### src/rtl/booth_pkg.sv
// Shared types for the radix-4 Booth sequential multiplier:
// controller states, Booth digit selections and the window decoder.
package booth_pkg;

  typedef enum logic [1:0] {
    IDLE,
    BUSY,
    DONE
  } state_e;

  typedef enum logic [2:0] {
    ZERO,
    PX,
    P2X,
    MX,
    M2X
  } digit_sel_e;

  // Map a Booth window {m[2k+1], m[2k], m[2k-1]} to the multiple to add.
  function automatic digit_sel_e booth_decode(input logic [2:0] window);
    digit_sel_e sel;
    case (window)
      3'b001, 3'b010: sel = PX;
      3'b011:         sel = P2X;
      3'b100:         sel = M2X;
      3'b101, 3'b110: sel = MX;
      default:        sel = ZERO;
    endcase
    return sel;
  endfunction

endpackage

### src/rtl/booth_pp_gen.sv
// Radix-4 Booth partial-product generator: one window plus the extended
// multiplicand in, one signed partial product (one bit wider) out.
module booth_pp_gen
  import booth_pkg::*;
#(
  parameter int EXT_W = 10
) (
  input  logic [2:0]       i_window,
  input  logic [EXT_W-1:0] i_mcand,
  output logic [EXT_W:0]   o_pp
);

  digit_sel_e       w_sel;
  logic [EXT_W:0]   w_x;
  logic [EXT_W:0]   w_2x;

  assign w_sel = booth_decode(i_window);
  // The extended multiplicand carries two redundant sign bits, so 2X cannot overflow.
  assign w_x   = {i_mcand[EXT_W-1], i_mcand};
  assign w_2x  = {i_mcand, 1'b0};

  // Select the signed multiple of the multiplicand for this digit.
  always_comb begin
    // NOTE: assign a default before the case so no path leaves o_pp unassigned (no latch).
    o_pp = '0;
    case (w_sel)
      PX:      o_pp = w_x;
      P2X:     o_pp = w_2x;
      MX:      o_pp = -w_x;
      M2X:     o_pp = -w_2x;
      default: o_pp = '0;
    endcase
  end

endmodule

### src/rtl/booth_mul_seq.sv
// Iterative radix-4 Booth multiplier: one Booth digit retired per clock,
// valid/ready handshake on both the request and the result side.
module booth_mul_seq
  import booth_pkg::*;
#(
  parameter int   WORD_LEN       = 8,
  parameter logic SIGNED_DEFAULT = 1'b1
) (
  input  logic                    i_clk,
  input  logic                    i_rstn,
  input  logic                    i_valid,
  output logic                    o_ready,
  input  logic                    i_signed,
  input  logic [WORD_LEN-1:0]     i_multiplier,
  input  logic [WORD_LEN-1:0]     i_multiplicand,
  output logic                    o_valid,
  input  logic                    i_ready,
  output logic [2*WORD_LEN-1:0]   o_result
);

  localparam int EXT_W    = WORD_LEN + 2;
  localparam int N_DIGITS = EXT_W / 2;
  localparam int CNT_W    = (N_DIGITS > 1) ? $clog2(N_DIGITS) : 1;
  localparam int PROD_W   = 2 * WORD_LEN;
  localparam int PP_W     = EXT_W + 1;
  localparam logic [CNT_W-1:0] LAST_DIGIT = CNT_W'(N_DIGITS - 1);

  state_e              r_state;
  state_e              w_next_state;
  logic [WORD_LEN-1:0] r_mplr;
  logic [WORD_LEN-1:0] r_mcand;
  logic                r_signed;
  logic [PROD_W-1:0]   r_acc;
  logic [CNT_W-1:0]    r_cnt;
  logic [PROD_W-1:0]   r_result;

  logic [1:0]          w_mplr_ext_bits;
  logic [1:0]          w_mcand_ext_bits;
  logic [EXT_W:0]      w_mplr_x;   // extended multiplier with m[-1]=0 appended
  logic [EXT_W-1:0]    w_mcand_x;
  logic [2:0]          w_window;
  logic [PP_W-1:0]     w_pp;
  logic [PROD_W-1:0]   w_pp_ext;
  logic [PROD_W-1:0]   w_term;
  logic [PROD_W-1:0]   w_sum;
  logic                w_last;

  assign w_mplr_ext_bits  = r_signed ? {2{r_mplr[WORD_LEN-1]}}  : 2'b00;
  assign w_mcand_ext_bits = r_signed ? {2{r_mcand[WORD_LEN-1]}} : 2'b00;
  assign w_mplr_x         = {w_mplr_ext_bits, r_mplr, 1'b0};
  assign w_mcand_x        = {w_mcand_ext_bits, r_mcand};
  assign w_last           = (r_cnt == LAST_DIGIT);

  // Pick the three-bit Booth window for the current digit counter.
  always_comb begin
    w_window = '0;
    for (int k = 0; k < N_DIGITS; k++) begin
      if (r_cnt == CNT_W'(k)) w_window = w_mplr_x[2*k +: 3];
    end
  end

  booth_pp_gen #(
    .EXT_W (EXT_W)
  ) u_pp_gen (
    .i_window (w_window),
    .i_mcand  (w_mcand_x),
    .o_pp     (w_pp)
  );

  assign w_pp_ext = {{(PROD_W - PP_W){w_pp[PP_W-1]}}, w_pp};
  assign w_term   = w_pp_ext << {r_cnt, 1'b0};
  assign w_sum    = r_acc + w_term;

  // Controller state register.
  always_ff @(posedge i_clk) begin
    // NOTE: non-blocking assignments so every register samples pre-edge values.
    if (!i_rstn) r_state <= IDLE;
    else         r_state <= w_next_state;
  end

  // Next-state logic: accept in IDLE, step digits in BUSY, hold result in DONE.
  always_comb begin
    w_next_state = r_state;
    case (r_state)
      IDLE:    if (i_valid) w_next_state = BUSY;
      BUSY:    if (w_last)  w_next_state = DONE;
      DONE:    if (i_ready) w_next_state = IDLE;
      default: w_next_state = IDLE;
    endcase
  end

  // Operand capture, digit accumulation and result register.
  always_ff @(posedge i_clk) begin
    if (!i_rstn) begin
      r_mplr   <= '0;
      r_mcand  <= '0;
      r_signed <= SIGNED_DEFAULT;
      r_acc    <= '0;
      r_cnt    <= '0;
      r_result <= '0;
    end else begin
      case (r_state)
        IDLE: begin
          if (i_valid) begin
            r_mplr   <= i_multiplier;
            r_mcand  <= i_multiplicand;
            r_signed <= i_signed;
            r_acc    <= '0;
            r_cnt    <= '0;
          end
        end
        BUSY: begin
          r_acc <= w_sum;
          r_cnt <= r_cnt + CNT_W'(1);
          if (w_last) r_result <= w_sum;
        end
        default: ;
      endcase
    end
  end

  assign o_ready  = (r_state == IDLE);
  assign o_valid  = (r_state == DONE);
  assign o_result = r_result;

endmodule

### config.mk
export PLATFORM = asap7
export DESIGN_NAME = booth_mul_seq
export DESIGN_NICKNAME = d
export VERILOG_FILES = /design/src/rtl/booth_pkg.sv /design/src/rtl/booth_pp_gen.sv /design/src/rtl/booth_mul_seq.sv
export SDC_FILE = /design/constraint.sdc
export NUM_CORES = 1
export LEC_CHECK = 0
export ABC_AREA = 1
export BUFFER_PORTS_ARGS = -buffer_cell BUFx2_ASAP7_75t_R
export CAP_MARGIN = 20
export CORE_MARGIN = 1
export CORE_UTILIZATION = 52
export CORNER = TC
export DETAILED_ROUTE_END_ITERATION = 8
export PLACE_DENSITY = 0.72
export SLEW_MARGIN = 10
export SYNTH_ARGS = -nofsm -noshare
export SYNTH_HDL_FRONTEND = slang
export SYNTH_SLANG_ARGS = --single-unit
export TNS_END_PERCENT = 50
### constraint.sdc
# times in ps, capacitances in fF
create_clock -name i_clk -period 694 [get_ports i_clk]
set_input_delay 69.4 -clock i_clk [delete_from_list [all_inputs] [get_ports i_clk]]
set_output_delay 69.4 -clock i_clk [all_outputs]
set_load 1 [all_outputs]
==> flow_summary.toml, run 1 <==
[synth]
postSynthNetCount = 700
ys_ff_latch = 54
syn_inst = 677
synth_common_cells = "INVx1 (107), OAI21x1 (75), AOI21x1 (74)"
synth_top_area_share_pct = 20.1
ys.flop_type = "DFFHQNx1"
syn_area_sq_um = 78.5
yosysSeqAreaShare_pct = 20.1
synth_most_common_cell = "INVx1"
synth.distinct_cells = 32
synth.area.top_cells = "DFFHQNx1 (20%), OAI21x1 (11%), AOI21x1 (11%), NOR2x1 (7.6%), NAND2x1 (6.6%)"
syn_area_per_cell_sq_um = 0.116
ys_warn_count = 1
synth_top_area_cell = "DFFHQNx1"
postSynth.asyncResetShare_pct = 0

[route]
routed_via_density = 6.94
drtAntennaViolNets = 0
wl_per_cell_microns = 1.83
drt-initial-drc-count = 96
m3_wirelength_microns = 763
drc = 0
wl_m2_microns = 573
routed_wirelength_microns = 1470
vias = 5575
dr_wl_m4_microns = 112
dr.pass1.iters = 4

[sta]
finalMaxSlewViolations = 0
min_period_over_period_pct = 94.5
setup_viol = 0
worst_pin_slew_ps = 198
whs_ps = 22.3
hold_violations = 0
rsz0062_at_grt = "false"
setup_tns_ps = 0
maxSlewHeadroom_pct = 38.1
skew_ps = 5.48
min_period_ps = 656
max_freq_ghz = 1.52

[setup_path]
max_stage_delay_ps = 58
crit_family = "simple AND/OR/NAND/NOR gates"
cp_common_cell = "NOR2x1"
required_ps = 746
critical_path_arrival_ps = 708
cp_slowest_cell = "DFFHQNx1"
crit_buf_inv = 4
path_class = "reg2reg"
start_kind = "flip-flop"
worstSetupEndpointType = "flip-flop"
worst-path-max-fanout = 15
crit_chain = "BUFx6f > INVx3 > NAND3x2 > NOR2x1 > NOR2x1 > NAND2x2 > OAI21x1 > NOR2x2 > OAI21x1 > NAND2x1 > NOR2x1 > INVx1 > NAND2x1 > FAx1 > FAx1 > INVx1 > MAJx2 > NAND2x1 > AOI21x1 > AOI21x1 > OAI21x1 > XOR2x2 > NOR2x1 > OA21x2"

[grt]
gr-usage-all-layers_pct = 9.20
grt-ovfl-total = 0
grt_max_degree = 37
grt_pass1_wl_microns = 2500
grt_pass1_vias = 5332

[clock_tree]
hold_buffers = 0
cts_inserted_buffers = 5
htree_levels = 2
clk_pin_slew_ps = 34
clk_latency_ps = 65
clkSinkCount = 54
cts_buffer_depth = 2
clockRootBuffer = "BUFx4"
cts_tree = "done"

[floorplanning]
io_pins = 39
core_region_area_sq_um = 148
dieArea_sq_um = 204
fp.dieW_microns = 14.3
die_h_microns = 14.3
start_util_pct = 52.9
rows = 45

[status]
outcome = "finished clean"

[hold_path]
hold_class = "in2reg"

[finish]
final_nets = 735
area_delta_synth_final_pct = 7.12
n_antenna_cell = 0
drive_gt1_share_pct = 27.1

[placed_design]
port_buffers = 38
dpl.hpwl_microns = 1230
gp_congestion = 0.599

[flow_run]
maxCapViolCount = 0

[power_and_ir_drop]
total_power_uw = 273
cellPowerDensity_nw_per_um2 = 3250
p_leak_nw = 75.7
peakVddDrop_v = 0.000933
power by group:
group | leakage [nW] | internal [mW] | total, mW | switching, mW
Clock | 1.06 | 0.0165 | 0.0528 | 0.0362
Sequential | 12.1 | 0.0971 | 0.103 | 0.00573
Combinational | 62.6 | 0.0432 | 0.117 | 0.0741
layout make-up:
class / count / area (sq um)
flip-flops and latches: 54 / 15.8
clock buffers: 5 / 0.510
well taps: 90 / 2.62
repair buffers: 52 / 4.20
multi-input cells: 486 / 55.5
clock inverters: 3 / 0.350
fillers: 809 / 64.2
inverters: 113 / 5.06
per-stage QoR:
step | area (sq um) | cells | setup slack (ps) | utilization [%]
detailed placement | 82.3 | 789 | 3.02 | 55.5
finish | 84.0 | 803 | 37.9 | 56.7
floorplan | 78.5 | 677 | 49.4 | -
global route | 84.0 | 803 | 4.12 | 56.7
CTS | 83.1 | 797 | 1.07 | 56.1
global placement | 82.3 | 789 | 21.2 | 55.5
layer usage:
metal | track usage [%] | share of wire (%) | up-vias
M1 | - | - | 2261
M2 | 20.9 | 39 | 3065
M3 | 19.4 | 52 | 220
M4 | 2.22 | 7.6 | 29
M5 | 1.71 | 1.6 | 0
M6 | 0 | 0 | 0
M7 | 0 | 0 | -
registers in the layout, summed over array words and instances, names as in the netlist:
signal,count
o_result,16
r_acc,16
r_mcand,8
r_mplr,8
r_cnt,3
r_state,2
r_signed,1
worst register-to-register path, stage by stage, from the launching register on:
cell	delay, ps
DFFHQNx1	58
BUFx6f	33
INVx3	29
NAND3x2	27
NOR2x1	19
NOR2x1	18
NAND2x2	28
OAI21x1	34
NOR2x2	34
OAI21x1	16
NAND2x1	25
NOR2x1	20
INVx1	14
NAND2x1	14
FAx1	48
FAx1	33
INVx1	24
MAJx2	28
NAND2x1	13
AOI21x1	20
AOI21x1	27
OAI21x1	20
XOR2x2	32
NOR2x1	10
OA21x2	24
worst paths after layout:
check	start	to	slack [ps]	depth (start not counted)
setup / recovery	r_cnt[2]	r_acc[9]	38	24
hold / removal	i_multiplicand[7]	r_mcand[7]	22	2
setup reg to reg	r_cnt[2]	r_acc[9]	38	24
hold reg to reg	o_result[13]	o_result[13]	66	2
layout by cell type (no fill, tap or decap), types with 8 or more instances in the layout:
| cell | count |
|---|---|
| OAI21x1 | 75 |
| NAND3x1 | 19 |
| BUFx2 | 38 |
| NAND2x2 | 12 |
| INVx1 | 107 |
| XOR2x2 | 22 |
| NOR2x1 | 68 |
| AOI21x1 | 74 |
| AO21x1 | 24 |
| NOR3x1 | 23 |
| NOR2x2 | 11 |
| AND2x2 | 20 |
| DFFHQNx1 | 52 |
| AND3x1 | 8 |
| OA21x2 | 49 |
| BUFx3 | 10 |
| NAND2x1 | 58 |
logic make-up after synthesis:
family	share of synthesized area [%]
adders and majority gates	0.855
and+or+nand+nor	31.9
DFF	20.1
AOI/OAI and AO/OA	32.9
xor gates and xnor gates	4.91
buffers and inverters	9.40
repair_timing:
| item | in CTS | in global routing |
|---|---|---|
| setup buffers | 0 | 6 |
| endpoints found under the setup margin | 0 | 12 |
| resized for setup | 0 | 5 |
Note: power is estimated with default switching activity, not from simulation.
==> inputs of run 2 (changes only) <==
--- a/config.mk
+++ b/config.mk
@@ -8,11 +8,13 @@
 export ABC_AREA = 1
 export BUFFER_PORTS_ARGS = -buffer_cell BUFx2_ASAP7_75t_R
 export CAP_MARGIN = 20
+export CELL_PAD_IN_SITES_DETAIL_PLACEMENT = 1
+export CELL_PAD_IN_SITES_GLOBAL_PLACEMENT = 2
 export CORE_MARGIN = 1
-export CORE_UTILIZATION = 52
+export CORE_UTILIZATION = 40
 export CORNER = TC
 export DETAILED_ROUTE_END_ITERATION = 8
-export PLACE_DENSITY = 0.72
+export PLACE_DENSITY_LB_ADDON = 0.1
 export SLEW_MARGIN = 10
 export SYNTH_ARGS = -nofsm -noshare
 export SYNTH_HDL_FRONTEND = slang
==> flow_summary.toml, run 2 (synthesis gave the netlist of run 1 again) <==
[status]
outcome = "finished clean"

[flow_run]
maxCapViolCount = 0

[finish]
nFillCells = 1318
regArea_sq_um = 15.8
drive_gt1_share_pct = 27.5
final_common_cell = "INVx1"
final_nets = 741
mostFrequentLayoutCells = "INVx1 (107), OAI21x1 (75), AOI21x1 (74)"
multi_input_area_sq_um = 55.3
n_antenna_cell = 0
stdcell_area_sq_um = 85.1
area_delta_synth_final_pct = 8.47

[sta]
worst_pin_slew_ps = 208
finalMaxSlewViolations = 0
maxSlewHeadroom_pct = 35.0
min_period_over_period_pct = 95.2
skew_ps = 5.57
setup_viol = 0
max_freq_ghz = 1.51
hold_violations = 0
min_period_ps = 661
rsz0062_at_grt = "false"
whs_ps = 23.3
setup_tns_ps = 0

[route]
dr.pass1.iters = 3
vias = 5577
routed_wirelength_microns = 1760
drtAntennaViolNets = 0
routed_via_density = 6.79
drc = 0
drt-initial-drc-count = 68
wl_per_cell_microns = 2.14

[setup_path]
start_kind = "flip-flop"
worstSetupEndpointType = "flip-flop"
critical_path_arrival_ps = 713
path_class = "reg2reg"
worst-path-max-fanout = 7
required_ps = 747

[placed_design]
gp_congestion = 0.578
port_buffers = 38
dpl.hpwl_microns = 1450
placed_cell_area_sq_um = 82.8

[grt]
grt_pass1_wl_microns = 2790
use_m2_pct = 20.8
grtUsagem4_pct = 1.86
grt-ovfl-total = 0
busiest_layer = "M2"
grt_pass1_vias = 5435
gr-usage-all-layers_pct = 8.40
grt_max_degree = 37
grtUsagem3_pct = 16.6

[clock_tree]
clkSinkCount = 54
cts_tree = "done"
cts_inserted_buffers = 5
cts_buffer_depth = 2
clk_latency_ps = 65
clockRootBuffer = "BUFx4"
clk_pin_slew_ps = 34
htree_levels = 2

[power_and_ir_drop]
switching_share_pct = 40.6
power.internal_uw = 170
cellPowerDensity_nw_per_um2 = 3360
p_leak_nw = 76.8
peakVddDrop_v = 0.00105
pwr-share-seq_pct = 36.0
power_frac_clock_pct = 22.7
netSwitchingPower_uw = 116
share_comb_of_total_power_pct = 41.3

[floorplanning]
die_h_microns = 16.0
start_util_pct = 40.9
rows = 51
io_pins = 39
dieArea_sq_um = 256
fp.dieW_microns = 16.0
core_region_area_sq_um = 192

[hold_path]
hold_class = "in2reg"
==> run 2: cell count changes in the layout (fill, tap and decap cells not counted), sizes merged <==
cell	before	now
INV	116	114
CKINVDC	0	1
BUF	57	64
==> run 2: repair_timing <==
| action | 4_1_cts | 5_1_grt |
|---|---|---|
| endpoints found under the setup margin | 0 | 13 |
| hold buffers | 0 | 0 |
| setup buffers | 0 | 9 |
| gates resized for setup | 0 | 3 |
==> run 2: worst paths after layout <==
check / start / to / slack, ps / cells after the start
min reg2reg: o_result[12] / o_result[12] / 65 / 2
min: i_multiplier[0] / r_mplr[0] / 23 / 2
max: r_cnt[0] / r_acc[9] / 33 / 23
max reg2reg: r_cnt[0] / r_acc[9] / 33 / 23
==> run 2: critical path, stage by stage, from the launching register on <==
cell	delay, ps
DFFHQNx2	89
NOR2x2	25
NAND2x1	32
NOR2x1	19
NOR2x1	20
NAND2x2	28
OAI21x1	34
NOR2x2	34
OAI21x1	16
NAND2x1	25
NOR2x1	20
INVx1	14
NAND2x1	13
FAx1	46
FAx1	32
INVx1	23
MAJx2	28
NAND2x1	12
AOI21x1	19
AOI21x1	27
OAI21x1	20
XOR2x2	32
NOR2x1	11
OA21x2	24
==> run 2: area by class of cell <==
type,count,share of cell area (%)
Clock buffer,6,1.11
Sequential cell,54,18.6
Timing Repair Buffer,58,5.38
Clock inverter,2,0.497
Inverter,113,5.94
Tap cell,102,3.49
Multi-Input combinational cell,486,65.0
==> run 2: per-stage QoR <==
stage                     util (%)  setup slack [ps]  total power [mW]  cells
final                         44.4              33.3             0.286    821
after global routing          44.4             0.886             0.297    821
after CTS                     43.9              1.10             0.288    812
after detailed placement      43.2              2.97             0.225    804
after global placement        43.2              16.1             0.224    804
after floorplan                  -              49.4             0.213    677
==> run 2: layer usage <==
layer / wire length [microns] / up-vias
M6: 0 / 0
M7: 0 / -
M2: 796 / 3116
M3: 841 / 159
M4: 91 / 28
M5: 28 / 0
M1: - / 2274
==> run 2: power by group through the flow <==
stage	clock network (mW)	logic, mW	registers, mW
floorplan	0	0.108	0.105
detailed placement	0	0.118	0.107
finish	0.0649	0.118	0.103
global placement	0	0.117	0.107
global route	0.0691	0.124	0.103
CTS	0.0667	0.118	0.103
==> inputs of run 3 (changes only) <==
--- a/config.mk
+++ b/config.mk
@@ -13,8 +13,11 @@
 export CORE_MARGIN = 1
 export CORE_UTILIZATION = 40
 export CORNER = TC
+export CTS_BUF_LIST = BUFx8_ASAP7_75t_R BUFx16f_ASAP7_75t_R
+export CTS_CLUSTER_DIAMETER = 5
 export DETAILED_ROUTE_END_ITERATION = 8
 export PLACE_DENSITY_LB_ADDON = 0.1
+export SETUP_SLACK_MARGIN = 20.0
 export SLEW_MARGIN = 10
 export SYNTH_ARGS = -nofsm -noshare
 export SYNTH_HDL_FRONTEND = slang
==> flow_summary.toml, run 3 (synthesis gave the netlist of run 1 again) <==
[grt]
grt-ovfl-total = 0
gr-usage-all-layers_pct = 8.37
grt_pass1_vias = 5447
grt_max_degree = 37
grt_pass1_wl_microns = 2790

[finish]
final_common_cell = "INVx1"
n_antenna_cell = 0
drive_gt1_share_pct = 27.9
area_delta_synth_final_pct = 9.29
final_nets = 742
mostFrequentLayoutCells = "INVx1 (107), OAI21x1 (75), AOI21x1 (74)"
stdcell_area_sq_um = 85.7
nFillCells = 1318
fin_util_pct = 44.7

[placed_design]
placed_cell_area_sq_um = 82.8
port_buffers = 38
dpl.hpwl_microns = 1450
gp_congestion = 0.578
detailedPlace.worstSlack_ps = 2.97

[route]
routed_wirelength_microns = 1750
drc = 0
vias = 5564
routed_via_density = 6.77
dr.pass1.iters = 3
drt-initial-drc-count = 79
wl_per_cell_microns = 2.13
drtAntennaViolNets = 0

[power_and_ir_drop]
power_frac_clock_pct = 24.9
peakVddDrop_v = 0.00130
netSwitchingPower_uw = 118
power.internal_uw = 177
pwr-share-seq_pct = 34.9
switching_share_pct = 39.9
share_comb_of_total_power_pct = 40.2
p_leak_nw = 78.0
cellPowerDensity_nw_per_um2 = 3440

[sta]
worst_pin_slew_ps = 207
setup_ws_ps = 49.2
min_period_ps = 645
skew_ps = 4.93
rsz0062_at_grt = "false"
finalMaxSlewViolations = 0
setup_tns_ps = 0
hold_violations = 0
maxSlewHeadroom_pct = 35.2
max_freq_ghz = 1.55
setup_viol = 0
min_period_over_period_pct = 92.9

[floorplanning]
start_util_pct = 40.9
core_region_area_sq_um = 192
io_pins = 39
fp.dieW_microns = 16.0
rows = 51
die_h_microns = 16.0
dieArea_sq_um = 256

[clock_tree]
cts_buffer_depth = 2
clk_pin_slew_ps = 23
cts_inserted_buffers = 5
htree_levels = 2
cts_tree = "done"
clockRootBuffer = "BUFx8"
clk_latency_ps = 54
clkSinkCount = 54

[setup_path]
worstSetupEndpointType = "flip-flop"
start_kind = "flip-flop"
critical_path_arrival_ps = 686
required_ps = 735
path_class = "reg2reg"
worst-path-max-fanout = 7
reg2reg_depth = 23
r2r_slack_ps = 49

[flow_run]
maxCapViolCount = 0

[hold_path]
holdPathStages = 2
hold_class = "in2reg"

[status]
outcome = "finished clean"
-- run 3: cell types whose count changed in the layout (fill, tap and decap cells not counted), sizes merged --
cell	previous run	this run
BUF	64	65
-- run 3: repair_timing --
item | CTS | global route
hold buffers | 0 | 0
setup buffers | 3 | 7
resized for setup | 3 | 2
endpoints found under the setup margin | 7 | 10
pin swaps | 1 | 1
-- run 3: final cells by class --
type | count | area, sq um | area share, %
clock buffers | 6 | 1.20 | 1.39
clock inverters | 2 | 0.423 | 0.493
inverters | 113 | 5.06 | 5.90
multi-input cells | 486 | 55.5 | 64.8
flip-flops and latches | 54 | 15.8 | 18.4
well taps | 102 | 2.97 | 3.47
repair buffers | 59 | 4.78 | 5.58
-- run 3: worst paths after layout --
path	to	start
worst max-delay path	r_acc[9]	r_cnt[1]
worst min-delay path	r_mplr[1]	i_multiplier[1]
worst max register to register	r_acc[9]	r_cnt[1]
worst min register to register	o_result[5]	o_result[5]
-- run 3: power groups by stage --
stage	sequential, mW	combinational [mW]	clock, mW
after CTS	0.103	0.119	0.0747
after detailed placement	0.107	0.118	0
after global routing	0.103	0.125	0.0770
after floorplan	0.105	0.108	0
after global placement	0.107	0.117	0
final	0.103	0.119	0.0734
-- run 3: metrics by stage --
step / cells / hold slack, ps / total power [mW]
global placement: 804 / 65.9 / 0.224
global route: 822 / 35.1 / 0.305
floorplan: 677 / 64.5 / 0.213
CTS: 815 / 36.6 / 0.297
detailed placement: 804 / 66.5 / 0.225
finish: 822 / 37.6 / 0.295
-- run 3: routing by layer --
| metal | wire, microns | vias to the layer above | global-route usage (%) |
|---|---|---|---|
| M1 | - | 2275 | - |
| M2 | 793 | 3121 | 20.9 |
| M3 | 839 | 141 | 16.5 |
| M4 | 89 | 27 | 1.81 |
| M5 | 25 | 0 | 1.15 |
| M6 | 0 | 0 | 0 |
| M7 | 0 | - | 0 |
-- run 3: critical path, cell delays in order (launching register included) --
cell and delay (ps):
DFFHQNx2 87, NOR2x2 29, NAND2x2 24, NOR2x1 17
NOR2x1 19, NAND2x2 27, OAI21x1 34, NOR2x2 34
OAI21x1 16, NAND2x1 25, NOR2x1 20, INVx1 15
NAND2x1 14, FAx1 41, FAx1 30, INVx1 23
MAJx2 27, NAND2x1 13, AOI21x1 19, AOI21x1 27
OAI21x1 20, XOR2x2 32, NOR2x1 11, OA21x2 25
